`src/rtl/tnn_pkg.sv`:
```
// Shared definitions for the temporal neural network column: default sizes,
// neuron FSM states, derived-width helpers and the "no spike" encoding.
package tnn_pkg;

    localparam int DEF_RECEPTIVE_FIELD = 8;
    localparam int DEF_WBITS           = 3;
    localparam int DEF_GAMMA_CYCLES    = 16;
    localparam int DEF_THRESHOLD       = 8;

    typedef enum logic [1:0] {
        IDLE,
        INTEGRATE,
        FIRED
    } state_t;

    // Potential never exceeds every synapse saturated at its maximum weight.
    function automatic int calc_pbits(input int rf, input int wbits);
        return $clog2(rf * ((2 ** wbits) - 1) + 1);
    endfunction

    function automatic int calc_tbits(input int gamma_cycles);
        return $clog2(gamma_cycles + 1);
    endfunction

    // Truncated to the spike-time width at the point of use; stays all-ones.
    localparam logic [31:0] NO_SPIKE = '1;

endpackage

```
`src/rtl/rnl_synapse.sv`:
```
// One ramp-no-leak synapse: remembers whether its line has spiked this gamma,
// and contributes one unit per cycle until its ramp reaches the latched weight.
module rnl_synapse
    import tnn_pkg::*;
#(
    parameter int WBITS = DEF_WBITS
) (
    input  logic             clk,
    input  logic             rst_n,
    input  logic             i_start,
    input  logic             i_en,
    input  logic             i_spike,
    input  logic [WBITS-1:0] i_weight,
    output logic             o_c
);

    logic             r_active;
    logic [WBITS-1:0] r_ramp;
    logic [WBITS-1:0] r_weight;

    logic             w_active_eff;
    logic [WBITS-1:0] w_ramp_eff;
    logic [WBITS-1:0] w_weight_eff;
    logic             w_new;
    logic             w_c;

    // The gamma_start cycle is t=0 of a fresh gamma, so stale state is masked.
    assign w_active_eff = i_start ? 1'b0 : r_active;
    assign w_ramp_eff   = i_start ? '0 : r_ramp;
    assign w_weight_eff = i_start ? i_weight : r_weight;

    assign w_new = i_spike & ~w_active_eff;
    assign w_c   = i_en & (w_active_eff | w_new) & (w_ramp_eff < w_weight_eff);
    assign o_c   = w_c;

    // NOTE: sequential state uses non-blocking assignments so every register
    // samples pre-edge values regardless of statement order.
    always_ff @(posedge clk) begin
        if (!rst_n) begin
            r_active <= 1'b0;
            r_ramp   <= '0;
            r_weight <= '0;
        end else if (i_en) begin
            r_active <= w_active_eff | w_new;
            r_ramp   <= w_ramp_eff + WBITS'(w_c);
            if (i_start) begin
                r_weight <= i_weight;
            end
        end
    end

endmodule

```
`src/rtl/rnl_temporal_neuron.sv`:
```
// SRM0-RNL temporal neuron: integrates ramp responses over one gamma cycle and
// fires once, reporting the cycle at which the body potential reached threshold.
module rnl_temporal_neuron
    import tnn_pkg::*;
#(
    parameter int RECEPTIVE_FIELD = DEF_RECEPTIVE_FIELD,
    parameter int WBITS           = DEF_WBITS,
    parameter int THRESHOLD       = DEF_THRESHOLD,
    parameter int GAMMA_CYCLES    = DEF_GAMMA_CYCLES,
    localparam int PBITS          = calc_pbits(RECEPTIVE_FIELD, WBITS),
    localparam int TBITS          = calc_tbits(GAMMA_CYCLES)
) (
    input  logic                             clk,
    input  logic                             rst_n,
    input  logic                             gamma_start,
    input  logic [RECEPTIVE_FIELD-1:0]       spikes_in,
    input  logic [RECEPTIVE_FIELD*WBITS-1:0] weights,
    output logic                             spike_out,
    output logic [TBITS-1:0]                 spike_time,
    output logic [PBITS-1:0]                 potential,
    output logic                             gamma_done,
    output logic                             busy
);

    localparam logic [PBITS-1:0] THR       = PBITS'(THRESHOLD);
    localparam logic [TBITS-1:0] T_LAST    = TBITS'(GAMMA_CYCLES - 1);
    localparam logic [TBITS-1:0] T_NOSPIKE = TBITS'(NO_SPIKE);

    state_t                     r_state;
    logic [TBITS-1:0]           r_t;
    logic [PBITS-1:0]           r_potential;
    logic                       r_spike_out;
    logic [TBITS-1:0]           r_spike_time;
    logic                       r_gamma_done;

    state_t                     w_state_eff;
    state_t                     w_state_next;
    logic                       w_busy;
    logic                       w_en;
    logic                       w_fire;
    logic                       w_done;
    logic [TBITS-1:0]           w_t;
    logic [RECEPTIVE_FIELD-1:0] w_c;
    logic [PBITS-1:0]           w_pop;
    logic [PBITS-1:0]           w_pot_base;
    logic [PBITS-1:0]           w_pot_next;

    assign w_busy      = (r_state != IDLE);
    assign w_en        = gamma_start | w_busy;
    assign w_t         = gamma_start ? '0 : r_t;
    assign w_state_eff = gamma_start ? INTEGRATE : r_state;

    for (genvar i = 0; i < RECEPTIVE_FIELD; i++) begin : g_syn
        rnl_synapse #(
            .WBITS(WBITS)
        ) u_syn (
            .clk     (clk),
            .rst_n   (rst_n),
            .i_start (gamma_start),
            .i_en    (w_en),
            .i_spike (spikes_in[i]),
            .i_weight(weights[i*WBITS +: WBITS]),
            .o_c     (w_c[i])
        );
    end

    // NOTE: every always_comb output gets a default first so no path leaves it
    // unassigned, which would otherwise infer a latch.
    always_comb begin
        w_pop = '0;
        for (int i = 0; i < RECEPTIVE_FIELD; i++) begin
            w_pop = w_pop + PBITS'(w_c[i]);
        end
    end

    assign w_pot_base = gamma_start ? '0 : r_potential;
    assign w_pot_next = w_pot_base + w_pop;

    always_comb begin
        w_state_next = r_state;
        w_fire       = 1'b0;
        w_done       = 1'b0;
        case (w_state_eff)
            INTEGRATE: begin
                w_state_next = INTEGRATE;
                if (w_pot_next >= THR) begin
                    w_fire       = 1'b1;
                    w_state_next = FIRED;
                end
            end
            FIRED:   w_state_next = FIRED;
            default: w_state_next = IDLE;
        endcase
        // Last cycle of the gamma wins over staying in INTEGRATE/FIRED.
        if (w_en && (w_t == T_LAST)) begin
            w_state_next = IDLE;
            w_done       = 1'b1;
        end
    end

    always_ff @(posedge clk) begin
        if (!rst_n) begin
            r_state <= IDLE;
        end else begin
            r_state <= w_state_next;
        end
    end

    always_ff @(posedge clk) begin
        if (!rst_n) begin
            r_t          <= '0;
            r_potential  <= '0;
            r_spike_out  <= 1'b0;
            r_spike_time <= T_NOSPIKE;
            r_gamma_done <= 1'b0;
        end else begin
            r_spike_out  <= w_fire;
            r_gamma_done <= w_done;
            if (w_en) begin
                r_t         <= w_t + TBITS'(1);
                r_potential <= w_pot_next;
            end
            if (w_fire) begin
                r_spike_time <= w_t;
            end else if (gamma_start) begin
                r_spike_time <= T_NOSPIKE;
            end
        end
    end

    assign spike_out  = r_spike_out;
    assign spike_time = r_spike_time;
    assign potential  = r_potential;
    assign gamma_done = r_gamma_done;
    assign busy       = w_busy;

endmodule

```
`config.mk`:
```
export PLATFORM = asap7
export DESIGN_NAME = rnl_temporal_neuron
export DESIGN_NICKNAME = d
export VERILOG_FILES = /design/src/rtl/tnn_pkg.sv /design/src/rtl/rnl_synapse.sv /design/src/rtl/rnl_temporal_neuron.sv
export SDC_FILE = /design/constraint.sdc
export NUM_CORES = 1
export LEC_CHECK = 0
export BUFFER_PORTS_ARGS = -buffer_cell BUFx4_ASAP7_75t_R
export CORE_AREA = 1 1 11.3 11.5
export CORNER = BC
export CTS_CLUSTER_DIAMETER = 10
export CTS_CLUSTER_SIZE = 30
export DETAILED_ROUTE_END_ITERATION = 7
export DIE_AREA = 0 0 12.3 12.5
export PLACE_DENSITY_LB_ADDON = 0.1
export SYNTH_ARGS = -nofsm -noshare
export SYNTH_HDL_FRONTEND = slang
export SYNTH_SLANG_ARGS = --single-unit
```
`constraint.sdc`:
```
# times in ps, capacitances in fF
create_clock -name clk -period 859 [get_ports clk]
set_input_delay 171.8 -clock clk [delete_from_list [all_inputs] [get_ports clk]]
set_output_delay 171.8 -clock clk [all_outputs]
set_load 1 [all_outputs]
```
; ---- After elaboration in Yosys (flattened, before gate mapping)
; Cells that the tools add are included.
[totals]
reg_bits = 76
input_bits = 35
out_inout_bits = 14
elab_cells = 139
[classes]
eq_ne = 3
n_lt_le_gt_ge = 9
n_mux = 34
n_reduce_logical = 4
bitwise_logic = 42
addsub = 17
[op_table]
columns = operator, n
row1 = $mux 3, 16
row2 = $add 3x1->3, 8
row3 = $and 1x1->1, 24
row4 = $lt 3x3->1, 8
row5 = $mux 5, 3
row6 = $add 6x1->6, 2
row7 = $mux 1, 11
row8 = $not 1->1, 9
row9 = $or 1x1->1, 9
row10 = $add 5x1->6, 1
row11 = $add 6x6->6, 1
row12 = $ge 6x4->1 const B, 1
row13 = $mux 6, 1
row14 = $add 4x1->5, 1
row15 = $add 5x1->5 const B, 1
row16 = $eq 5x4->1 const B, 1
row17 = $add 3x1->4, 1
row18 = $mux 2, 2
row19 = $pmux 2 s2, 1
row20 = $reduce_bool 2->1, 2
row21 = $add 2x1->3, 1
row22 = $add 1x1->2, 1
row23 = $eq 2x1->1 const B, 1
row24 = $eq 2x2->1 const B, 1
row25 = 2 further kinds, 2

; ---- Logic depth before layout (Yosys ltp)
; Gate-level depths: netlist of the first run.
[depth]
depth_word = 18
depth_mapped = 23
ltp_nobuf = 20

; ---- By module
; Synthesis of the first run repeated with hierarchy kept, for this count alone.
[unflattened]
cells_unflattened = 603
area_unflattened_um2 = 73.060
[modules_own_cells]
columns = mod, cells_per_inst, seq_area_each_um2, area_per_inst_um2, instances
row1 = rnl_synapse, 54, 2.041, 6.605, 8
row2 = rnl_temporal_neuron, 171, 5.832, 20.222, 1

; ---- Worst setup path before layout of the first run
; No wires, ideal clock.
[synth_path]
path_type = input to register
start = in gamma_start
end = reg r_spike_time[1] (netlist: spike_time[1])
t_arrival_ps = 670.9
setup_time_ps = 11.7
path_stages = 22
n_path_buf = 6
setup_slack_ps = 176.4
required_time_ps = 847.3
cell_sequence = BUFx3 > BUFx3 > BUFx2 > BUFx4f > BUFx2 > BUFx2 > NOR2x1 > FAx1 > INVx1 > FAx1 > INVx1 > FAx1 > INVx1 > FAx1 > INVx1 > FAx1 > OA33x2 > OR3x1 > AND3x1 > AOI211x1 > OA21x2 > AOI22x1
[synth_between]
elab_chain_len = 18
word_cells_on_any_way = 90
classes_between = 8 x add/sub / 9 x order compare / 1 x eq/ne / 30 x mux / 41 x bitwise / 1 x reduce/logical
[synth_lines]
columns = item, line_no
row1 = "start, declared", rnl_temporal_neuron.sv:15  ; input logic gamma_start,
row2 = $mux 1, rnl_synapse.sv:28  ; assign w_active_eff = i_start ? 1'b0 : r_active;
row3 = $not 1->1, rnl_synapse.sv:32  ; assign w_new = i_spike & ~w_active_eff;
row4 = $and 1x1->1, rnl_synapse.sv:32
row5 = $or 1x1->1, rnl_synapse.sv:33  ; assign w_c = i_en & (w_active_eff | w_new) & (w_ramp_eff < w_weight_eff);
row6 = $and 1x1->1 (2 in series), rnl_synapse.sv:33
row7 = $add 1x1->2, rnl_temporal_neuron.sv:72  ; w_pop = w_pop + PBITS'(w_c[i]);
row8 = $add 2x1->3, rnl_temporal_neuron.sv:72
row9 = $add 3x1->4, rnl_temporal_neuron.sv:72
row10 = $add 4x1->5, rnl_temporal_neuron.sv:72
row11 = $add 5x1->6, rnl_temporal_neuron.sv:72
row12 = $add 6x1->6 (2 in series), rnl_temporal_neuron.sv:72
row13 = $add 6x6->6, rnl_temporal_neuron.sv:77  ; assign w_pot_next = w_pot_base + w_pop;
row14 = $ge 6x4->1, rnl_temporal_neuron.sv:86  ; if (w_pot_next >= THR) begin
row15 = $mux 1, rnl_temporal_neuron.sv:86
row16 = $mux 1, rnl_temporal_neuron.sv:83  ; case (w_state_eff)
row17 = $mux 5 / $reduce_bool 2->1 (equally long branches), --
row18 = "end signal, assigned", rnl_temporal_neuron.sv:124  ; r_spike_time <= w_t;
row19 = "end, declared", rnl_temporal_neuron.sv:33  ; logic [TBITS-1:0] r_spike_time;
; Several ways; a longest one is shown, not always the timed one.
; A chain may end at the register's enable or synchronous reset.

; ---- Worst setup path after layout of the first run
; Same ends and word-level chain as after synthesis.

==> results of run 1 <==
-- cells in the mapped netlist (2+ instances only) --
| library cell | count | area share, % |
|---|---|---|
| DFFHQNx1 | 76 | 37 |
| AND3x1 | 20 | 2.9 |
| NAND2x1 | 8 | 1.2 |
| OA21x2 | 31 | 5.2 |
| XNOR2x2 | 9 | 2.4 |
| AOI211x1 | 2 | 0.58 |
| OAI21x1 | 7 | 1.3 |
| XNOR2x1 | 3 | 0.87 |
| AOI22x1 | 13 | 3.1 |
| BUFx2 | 23 | 2.8 |
| NAND3x1 | 3 | 0.79 |
| OR3x1 | 16 | 2.3 |
| AO22x1 | 5 | 1.1 |
| AOI21x1 | 11 | 2.1 |
| AND2x2 | 47 | 6.8 |
| AO21x1 | 36 | 5.2 |
| AO221x1 | 14 | 3.4 |
| OA211x2 | 18 | 3.5 |
| NOR2x1 | 46 | 6.6 |
| FAx1 | 5 | 1.7 |
| OR2x2 | 12 | 1.7 |
| INVx1 | 50 | 3.6 |
| BUFx3 | 7 | 1.0 |
| OR4x1 | 5 | 0.84 |
-- cell families (layout without fill, tap and decap cells) --
group,Yosys count,count (layout),synth area share [%]
AND/OR/NAND/NOR,160,160,23.74
AO/OA/AOI/OAI,141,141,26.55
flip-flops,76,76,36.56
buffers and inverters,83,119,7.961
adder cells (fa/ha/maj),5,5,1.684
XOR/XNOR,13,13,3.511
-- where the power goes --
| part | internal [mW] | switching (mW) |
|---|---|---|
| clock | 0.0496 | 0.0532 |
| sequential | 0.148 | 0.0109 |
| combinational | 0.0638 | 0.0588 |
-- layout by cell type (no fill, tap or decap), types with 2 or more instances in the layout --
| cell | synthesis | layout |
|---|---|---|
| AND2x2 | 47 | 47 |
| AND3x1 | 20 | 20 |
| AO21x1 | 36 | 36 |
| AO221x1 | 14 | 14 |
| AO22x1 | 5 | 5 |
| AOI211x1 | 2 | 2 |
| AOI21x1 | 11 | 11 |
| AOI22x1 | 13 | 13 |
| BUFx12 | 0 | 2 |
| BUFx2 | 23 | 9 |
| BUFx3 | 7 | 3 |
| BUFx4 | 0 | 48 |
| DFFHQNx1 | 76 | 76 |
| FAx1 | 5 | 5 |
| INVx1 | 50 | 50 |
| INVx5 | 0 | 2 |
| NAND2x1 | 8 | 8 |
| NAND3x1 | 3 | 3 |
| NOR2x1 | 46 | 46 |
| OA211x2 | 18 | 18 |
| OA21x2 | 31 | 31 |
| OAI21x1 | 7 | 7 |
| OR2x2 | 12 | 12 |
| OR3x1 | 16 | 16 |
| OR4x1 | 5 | 5 |
| XNOR2x1 | 3 | 3 |
| XNOR2x2 | 9 | 9 |
-- routing by layer --
metal / part of all wire [%] / up-vias
M1: - / 1667
M2: 40 / 2265
M3: 50 / 192
M4: 7.3 / 37
M5: 3.0 / 0
M6: 0 / 0
M7: 0 / -
-- path summary, 6_finish.rpt --
path	from	to	slack, ps	cells past startpoint
worst min register to register	spike_time[4]$_SDFFE_PN1P_	spike_time[4]$_SDFFE_PN1P_	37	1
worst max register to register	g_syn[2].u_syn.r_weight[1]$_SDFFE_PN0P_	spike_time[1]$_SDFFE_PN1P_	250	20
worst max-delay path	gamma_start	spike_time[1]$_SDFFE_PN1P_	110	21
worst min-delay path	spike_time[4]$_SDFFE_PN1P_	spike_time[4]$_SDFFE_PN1P_	37	1
-- per-stage QoR --
stage	power (mW)	setup WS (ps)	std cells	util, %	hold slack [ps]
after floorplan	0.2683	176.4	478	-	34.30
after global placement	0.2864	78.43	574	62.31	35.18
after detailed placement	0.2869	64.63	574	62.31	35.29
after CTS	0.3861	117.6	590	64.39	36.80
after global routing	0.3968	88.18	590	64.39	38.75
final	0.3847	109.9	590	64.39	36.60
-- flip-flops by register name (all words and copies together) (netlist names) --
| signal | cells |
|---|---|
| g_syn.u_syn.r_active | 8 |
| r_t | 5 |
| spike_out | 1 |
| gamma_done | 1 |
| g_syn.u_syn.r_weight | 24 |
| potential | 6 |
| r_state | 2 |
| spike_time | 5 |
| g_syn.u_syn.r_ramp | 24 |
-- worst reg2reg max path, delay by kind of cell, from the launching register on --
| family | cells | stage delay (ps) |
|---|---|---|
| buf+inv | 4 | 62 |
| fa+ha+maj | 5 | 243 |
| simple gates | 4 | 76 |
| flops | 1 | 47 |
| compound gates | 7 | 171 |
-- area by class of cell --
type / count / share of cell area [%]
timing repair buffer: 52 / 7.830
clock inverter: 4 / 0.9249
inverter: 51 / 3.356
tap: 76 / 3.270
clock buffer: 12 / 2.302
sequential: 76 / 32.70
multi-input combinational: 319 / 49.62
==> impl_metrics.env, run 1 <==
export IMPL_num_rows=38
export IMPL_crit_family="adder cells"
export IMPL_coreArea_um2=105.3
export IMPL_detailedRoute_firstPassIterationCount=4
export IMPL_initial_core_util_pct=57.59
export IMPL_slew_headroom_pct=60.17
export IMPL_path_max_fanout=55
export IMPL_die_x_um=12.30
export IMPL_m4_length_um=78
export IMPL_yosys_register_bits=76
export IMPL_path_cells="BUFx4, OA21x2, AO221x1, OA21x2, AO221x1, OA211x2, FAx1, INVx1, FAx1, INVx1, FAx1, INVx1, FAx1, INVx1, FAx1, OA33x2, OR3x1, AND3x1, AOI211x1, NOR2x2, AOI22x1"
export IMPL_endpoint_kind="flop"
export IMPL_clock_fmax_mhz=1335
export IMPL_run_status="finished, final reports clean"
export IMPL_hpwl_um=758.8
export IMPL_grt_pass1_vias=3892
export IMPL_syn_area_per_cell_um2=0.1268
export IMPL_wire_per_inst_um=1.805
export IMPL_worst_pin_slew_ps=127.5
export IMPL_finalWeightedCongestion=0.5472
export IMPL_m2_length_um=424
export IMPL_setup_worst_path_start_class="input port"
export IMPL_cts_sinks=76
export IMPL_yosysSeqAreaShare_pct=36.56
export IMPL_dr_wl_m3_um=530
export IMPL_setup_viol=0
export IMPL_cts_root_buf="BUFx2"
export IMPL_gr_usage_m4_pct=2.251
export IMPL_synthesis_nets=518
export IMPL_die_y_um=12.50
export IMPL_synthArstFlopShare_pct=0
export IMPL_hold_buffers=0
export IMPL_wl_um=1065
export IMPL_clk_pin_slew_ps=31
export IMPL_synth_warnings=1
export IMPL_min_path_type="flop to flop"
export IMPL_cts_tree="done"
export IMPL_final_area_um2=67.78
export IMPL_use_m3_pct=17.64
export IMPL_maxSlewViolCount=0
export IMPL_crit_arrival_ps=786
export IMPL_worstSkewPairLatency_ps=49
export IMPL_leakagePower_nw=43.01
export IMPL_overflow=0
export IMPL_io_buffers=48
export IMPL_finalSetupTns_ps=0
export IMPL_fillCellCount=570
export IMPL_ant_nets=0
export IMPL_grt_max_degree=56
export IMPL_io_pins=49
export IMPL_vias=4161
export IMPL_multi_input_area_um2=33.64
export IMPL_htree_levels=3
export IMPL_via_per_inst=7.053
export IMPL_cp_num_buf_inv=5
export IMPL_crit_path_max_incr_delay_ps=84
export IMPL_crit_top_cell="FAx1"
export IMPL_cts_setup_buffers=0
export IMPL_synth_top_flop_cell="DFFHQNx1"
export IMPL_rsz0062_at_grt="no"
export IMPL_ys_types=35
export IMPL_critPathKind="input port to flop"
export IMPL_power_density_nw_per_um2=5676
export IMPL_register_area_um2=22.16
export IMPL_place_area_um2=65.60
export IMPL_cap_violations=0
export IMPL_syn_to_final_growth_pct=11.81
export IMPL_drc=0
export IMPL_drt_iter0_markers=61
export IMPL_min_period_ps=749.1
export IMPL_clockBufferDepth=2
export IMPL_worstPathRequired_ps=896
export IMPL_track_usage_pct=8.866
export IMPL_fin_nets=549
export IMPL_cts_buffers=9
export IMPL_dieArea_um2=153.8
export IMPL_grt_busiest_layer="M2"
export IMPL_skew_ps=4.582
export IMPL_syn_inst=478
export IMPL_grt_use_m2_pct=20.29
export IMPL_layout_drive_gt1_share_pct=37.55
export IMPL_syn_area_um2=60.62
export IMPL_fin_crit_sh_pct=87.20
export IMPL_peakVddDrop_mv=1.821
export IMPL_antenna_cells=0
export IMPL_post_cts_resize_count=0
export IMPL_critPathSlowestCell="FAx1"
export IMPL_grt_pass1_wl_um=1769
export IMPL_hold_violations=0
Power figures use the tool's default switching activity.
==> run 2, diff against run 1 <==
--- a/config.mk
+++ b/config.mk
@@ -5,13 +5,13 @@
 export SDC_FILE = /design/constraint.sdc
 export NUM_CORES = 1
 export LEC_CHECK = 0
-export BUFFER_PORTS_ARGS = -buffer_cell BUFx4_ASAP7_75t_R
-export CORE_AREA = 1 1 11.3 11.5
+export CORE_AREA = 1 1 11.2 11.4
 export CORNER = BC
 export CTS_CLUSTER_DIAMETER = 10
 export CTS_CLUSTER_SIZE = 30
 export DETAILED_ROUTE_END_ITERATION = 7
-export DIE_AREA = 0 0 12.3 12.5
+export DIE_AREA = 0 0 12.2 12.4
+export DONT_BUFFER_PORTS = 1
 export PLACE_DENSITY_LB_ADDON = 0.1
 export SYNTH_ARGS = -nofsm -noshare
 export SYNTH_HDL_FRONTEND = slang
==> constraint.sdc (replaced) <==
# times in ps, capacitances in fF
create_clock -name clk -period 770 [get_ports clk]
set_input_delay 154 -clock clk [delete_from_list [all_inputs] [get_ports clk]]
set_output_delay 154 -clock clk [all_outputs]
set_load 1 [all_outputs]
==> run 2 against run 1 <==
- setup slack lost 51 ps
- total power grew 2.7%
- critical path depth shrank 1
- die area shrank 1.6%
- flip-flop and latch count is the same
- combinational power shrank 7%
- core utilization shrank 4.7 points
- global-route usage shrank 0.55 points
- design area shrank 8.3%
- clock power is essentially flat
- critical path type unchanged
- largest power group unchanged
==> impl_metrics.env, run 2 (synthesized netlist as in run 1, its figures left out) <==
export IMPL_clockBufferDepth=2
export IMPL_min_period_ps=711.4
export IMPL_dieArea_um2=151.3
export IMPL_grt_pass1_vias=3626
export IMPL_io_buffers=0
export IMPL_crit_path_max_incr_delay_ps=84
export IMPL_fin_crit_sh_pct=92.39
export IMPL_worstSkewPairLatency_ps=48
export IMPL_path_max_fanout=115
export IMPL_htree_levels=3
export IMPL_leakagePower_nw=38.30
export IMPL_cts_setup_buffers=0
export IMPL_clk_pin_slew_ps=27
export IMPL_rsz0062_at_grt="no"
export IMPL_clock_fmax_mhz=1406
export IMPL_worstHoldStart="spike_time[4]$_SDFFE_PN1P_"
export IMPL_fin_nets=499
export IMPL_antenna_cells=0
export IMPL_ff2ff_path_depth=20
export IMPL_cts_sinks=76
export IMPL_r2r_start="g_syn[0].u_syn.r_weight[1]$_SDFFE_PN0P_"
export IMPL_finalHoldWorstSlack_ps=36.24
export IMPL_worstPathRequired_ps=805
export IMPL_final_cell_mix="76 x DFFHQNx1, 50 x INVx1, 47 x AND2x2"
export IMPL_path_cells="OA21x2, AO221x1, OA21x2, AO221x1, OA211x2, FAx1, INVx1, FAx1, INVx1, FAx1, INVx1, FAx1, INVx1, FAx1, OA33x2, OR3x1, AND3x1, AOI211x1, NOR2x2, AOI22x1"
export IMPL_power_frac_seq_pct=45.0
export IMPL_r2r_end="spike_time[3]$_SDFFE_PN1P_"
export IMPL_power_frac_clock_pct=25.9
export IMPL_cts_root_buf="BUFx2"
export IMPL_maxSlewViolCount=0
export IMPL_cp_num_buf_inv=4
export IMPL_syn_to_final_growth_pct=2.549
export IMPL_via_per_inst=7.158
export IMPL_num_rows=38
export IMPL_coreArea_um2=104.2
export IMPL_hpwl_um=695.8
export IMPL_setup_viol=0
export IMPL_power_density_nw_per_um2=6356
export IMPL_critPathSlowestCell="FAx1"
export IMPL_io_pins=49
export IMPL_wl_um=994
export IMPL_critPathKind="input port to flop"
export IMPL_min_path_cells=1
export IMPL_ff2ff_setup_slack_ps=164
export IMPL_peakVddDrop_mv=1.944
export IMPL_finalSetupTns_ps=0
export IMPL_drt_iter0_markers=109
export IMPL_p_sw_uw=122.4
export IMPL_initial_core_util_pct=58.20
export IMPL_finalWeightedCongestion=0.5560
export IMPL_skew_ps=4.350
export IMPL_switching_share_pct=30.98
export IMPL_ant_nets=0
export IMPL_internal_power_uw=272.7
export IMPL_whs_endpoint="spike_time[4]$_SDFFE_PN1P_"
export IMPL_hold_violations=0
export IMPL_vias=3858
export IMPL_min_path_type="flop to flop"
export IMPL_cap_violations=0
export IMPL_crit_top_cell="FAx1"
export IMPL_hold_buffers=0
export IMPL_drc=0
export IMPL_layout_drive_gt1_share_pct=30.67
export IMPL_grt_max_degree=116
export IMPL_endpoint_kind="flop"
export IMPL_overflow=0
export IMPL_worst_pin_slew_ps=143.9
export IMPL_cts_tree="done"
export IMPL_fillCellCount=552
export IMPL_crit_family="adder cells"
export IMPL_layout_commonest_cell="DFFHQNx1"
export IMPL_finish_utilization_pct=59.69
export IMPL_reg_largest_list="g_syn.u_syn.r_ramp x24, g_syn.u_syn.r_weight x24, g_syn.u_syn.r_active x8"
export IMPL_detailedRoute_firstPassIterationCount=4
export IMPL_cts_buffers=9
export IMPL_die_x_um=12.20
export IMPL_setup_worst_path_start_class="input port"
export IMPL_wire_per_inst_um=1.844
export IMPL_track_usage_pct=8.314
export IMPL_combPwrFrac_pct=29.1
export IMPL_grt_pass1_wl_um=1638
export IMPL_die_y_um=12.40
export IMPL_crit_arrival_ps=746
export IMPL_run_status="finished, final reports clean"
export IMPL_slew_headroom_pct=55.03
export IMPL_post_cts_resize_count=0
-- run 2: cell types whose count changed in the layout (fill, tap and decap cells not counted) --
| cell | delta |
|---|---|
| INVx5 | -2 |
| BUFx6f | -1 |
| INVx3 | +1 |
| BUFx12 | -1 |
| BUFx4f | +2 |
| CKINVDCx6p67 | -1 |
| BUFx4 | -48 |
| BUFx3 | -1 |
-- run 2: area by class of cell --
cell class	count	area, µm²	share of cell area (%)
clock buffers	13	1.560	2.509
clock inverters	2	0.1458	0.2345
inverters	51	2.274	3.659
multi-input cells	319	33.64	54.10
flip-flops and latches	76	22.16	35.65
well taps	76	2.216	3.565
repair buffers	2	0.1750	0.2814
-- run 2: worst register-to-register path: stages (launching register included) --
cell	delay [ps]
DFFHQNx1	47
NOR2x1	14
AO221x1	24
OA21x2	13
AO221x1	21
OA211x2	33
FAx1	85
INVx1	15
FAx1	64
INVx1	13
FAx1	51
INVx1	15
FAx1	23
INVx1	19
FAx1	20
OA33x2	33
OR3x1	21
AND3x1	15
AOI211x1	29
NOR2x2	26
AOI22x1	15
-- run 2: power groups by stage --
stage          registers (mW)  logic [mW]  clock network, mW
2_1_floorplan           0.180       0.119                  0
5_1_grt                 0.179       0.120              0.107
3_3_place_gp            0.183       0.114                  0
6_report                0.178       0.115              0.102
4_1_cts                 0.178       0.115              0.103
3_5_place_dp            0.183       0.115                  0
-- run 2: metal layers --
metal  GRT usage [%]  wire length (µm)  part of all wire (%)
M4             2.868                82                   8.2
M5             3.376                44                   4.4
M6                 0                 0                     0
M7                 0                 0                     0
M2             18.38               410                    41
M3             16.25               457                    46
-- run 2: how the worst max path moves through the flow --
stage,from,end,slack [ps],cells past startpoint
after floorplan,gamma_start,spike_time[1]$_SDFFE_PN1P_,105,22
after global placement,gamma_start,spike_time[3]$_SDFFE_PN1P_,60,20
after detailed placement,gamma_start,spike_time[3]$_SDFFE_PN1P_,46,20
after CTS,gamma_start,spike_time[3]$_SDFFE_PN1P_,96,20
after global routing,gamma_start,spike_time[3]$_SDFFE_PN1P_,68,20
final,gamma_start,spike_time[3]$_SDFFE_PN1P_,59,20
-- run 2: stage by stage --
step	total power, mW	worst slack, ps	instance area [µm²]	cells
after floorplan	0.2993	105.2	60.62	478
after global placement	0.2977	60.38	60.46	524
after detailed placement	0.2985	46.33	60.46	524
after CTS	0.3961	96.04	62.17	539
after global routing	0.4061	67.81	62.17	539
final	0.3951	58.56	62.17	539
==> run 3, diff against run 2 <==
==> constraint.sdc (replaced) <==
# times in ps, capacitances in fF
create_clock -name clk -period 872 [get_ports clk]
set_input_delay 0 -clock clk [delete_from_list [all_inputs] [get_ports clk]]
set_output_delay 0 -clock clk [all_outputs]
set_load 1 [all_outputs]
==> run 3 against run 2 <==
- hold slack lost 33 ps
- critical path type is now flop to flop
- die area is the same
- sequential power shrank 12%
==> impl_metrics.env, run 3 (synthesized netlist as in run 1, its figures left out) <==
export IMPL_run_status="finished, final reports clean"
export IMPL_io_buffers=0
export IMPL_fin_nets=636
export IMPL_hold_violations=0
export IMPL_setup_worst_path_start_class="flop"
export IMPL_initial_core_util_pct=58.20
export IMPL_vias=4581
export IMPL_worstSkewPairLatency_ps=48
export IMPL_grt_pass1_vias=4281
export IMPL_ant_nets=0
export IMPL_die_x_um=12.20
export IMPL_maxSlewViolCount=0
export IMPL_clockBufferDepth=2
export IMPL_via_per_inst=6.767
export IMPL_coreArea_um2=104.2
export IMPL_min_path_type="input port to flop"
export IMPL_critPathKind="flop to flop"
export IMPL_endpoint_kind="flop"
export IMPL_setup_viol=0
export IMPL_min_path_cells=4
export IMPL_slew_headroom_pct=50.92
export IMPL_track_usage_pct=9.539
export IMPL_cts_root_buf="BUFx2"
export IMPL_power_density_nw_per_um2=5007
export IMPL_skew_ps=4.299
export IMPL_finalWeightedCongestion=0.5458
export IMPL_leakagePower_nw=44.38
export IMPL_grt_pass1_wl_um=1882
export IMPL_fin_crit_sh_pct=71.96
export IMPL_detailedRoute_firstPassIterationCount=4
export IMPL_rsz0062_at_grt="no"
export IMPL_finish_utilization_pct=69.13
export IMPL_cts_setup_buffers=0
export IMPL_cts_tree="done"
export IMPL_dp_slack_ps=245.5
export IMPL_layout_commonest_cell="BUFx2"
export IMPL_wire_per_inst_um=1.773
export IMPL_worst_slack_ps=244.5
export IMPL_final_cell_mix="148 x BUFx2, 76 x DFFHQNx1, 50 x INVx1"
export IMPL_finalSetupTns_ps=0
export IMPL_syn_to_final_growth_pct=18.78
export IMPL_min_period_ps=627.5
export IMPL_dieArea_um2=151.3
export IMPL_clock_fmax_mhz=1594
export IMPL_path_max_fanout=21
export IMPL_ff2ff_path_depth=18
export IMPL_cap_violations=0
export IMPL_io_pins=49
export IMPL_peakVddDrop_mv=1.740
export IMPL_grt_max_degree=84
export IMPL_reg_largest_list="g_syn.u_syn.r_ramp x24, g_syn.u_syn.r_weight x24, g_syn.u_syn.r_active x8"
export IMPL_layout_drive_gt1_share_pct=46.59
export IMPL_worstPathRequired_ps=908
export IMPL_wl_um=1200
export IMPL_worst_pin_slew_ps=157.0
export IMPL_htree_levels=3
export IMPL_drc=0
export IMPL_overflow=0
export IMPL_num_rows=38
export IMPL_hpwl_um=697.9
export IMPL_clk_pin_slew_ps=28
export IMPL_crit_arrival_ps=664
export IMPL_antenna_cells=0
export IMPL_cts_buffers=9
export IMPL_cts_sinks=76
export IMPL_hold_buffers=110
export IMPL_die_y_um=12.40
export IMPL_drt_iter0_markers=109
[run 3: cell count changes in the layout (fill, tap and decap cells not counted), sizes merged]
cell,delta
BUF,+138
[run 3: report_power, final]
group          leakage (nW)  switching, mW  internal [mW]
registers              12.2         0.0105          0.146
logic                  31.1         0.0589         0.0644
clock network          1.05         0.0479         0.0328
[run 3: worst paths after layout]
kind	from	to	slack, ps
setup / recovery	r_state[0]$_SDFF_PP0_	spike_time[1]$_SDFFE_PN1P_	244
hold / removal	weights[23]	g_syn[7].u_syn.r_ramp[0]$_SDFFE_PN0P_	3
setup reg to reg	r_state[0]$_SDFF_PP0_	spike_time[1]$_SDFFE_PN1P_	244
hold reg to reg	spike_time[4]$_SDFFE_PN1P_	spike_time[4]$_SDFFE_PN1P_	37
[run 3: cell type report]
cell class | instances | area (µm²)
multi-input combinational | 319 | 33.64
fill | 523 | 32.15
sequential | 76 | 22.16
timing repair buffer | 139 | 10.24
inverter | 51 | 2.274
tap | 76 | 2.216
clock buffer | 14 | 1.312
clock inverter | 2 | 0.1750
[run 3: critical path: stages, from the launching register on]
cell	delay [ps]
DFFHQNx1	48
AND2x2	26
NAND2x1	40
OA211x2	57
FAx1	83
INVx1	15
FAx1	64
INVx1	13
FAx1	50
INVx1	15
FAx1	23
INVx1	19
FAx1	20
OA33x2	34
OR3x1	22
AND3x1	15
AOI211x1	29
NOR2x2	25
AOI22x1	14
[run 3: through the flow]
| stage | cell area, µm² | cells | hold slack, ps | total power [mW] |
|---|---|---|---|---|
| finish | 72.01 | 677 | 3.080 | 0.3605 |
| global route | 72.01 | 677 | 1.060 | 0.3712 |
| CTS | 69.90 | 648 | -6.786 | 0.3576 |
| detailed placement | 60.29 | 522 | 5.246 | 0.2622 |
| global placement | 60.29 | 522 | 4.243 | 0.2617 |
| floorplan | 60.62 | 478 | 14.66 | 0.2643 |
[run 3: routing by layer]
layer	vias up	global-route usage [%]	wire length [µm]
M7	-	0	0
M6	0	0	0
M5	0	2.739	35
M4	40	3.342	114
M3	245	19.88	592
M2	2455	20.58	457
M1	1841	-	-
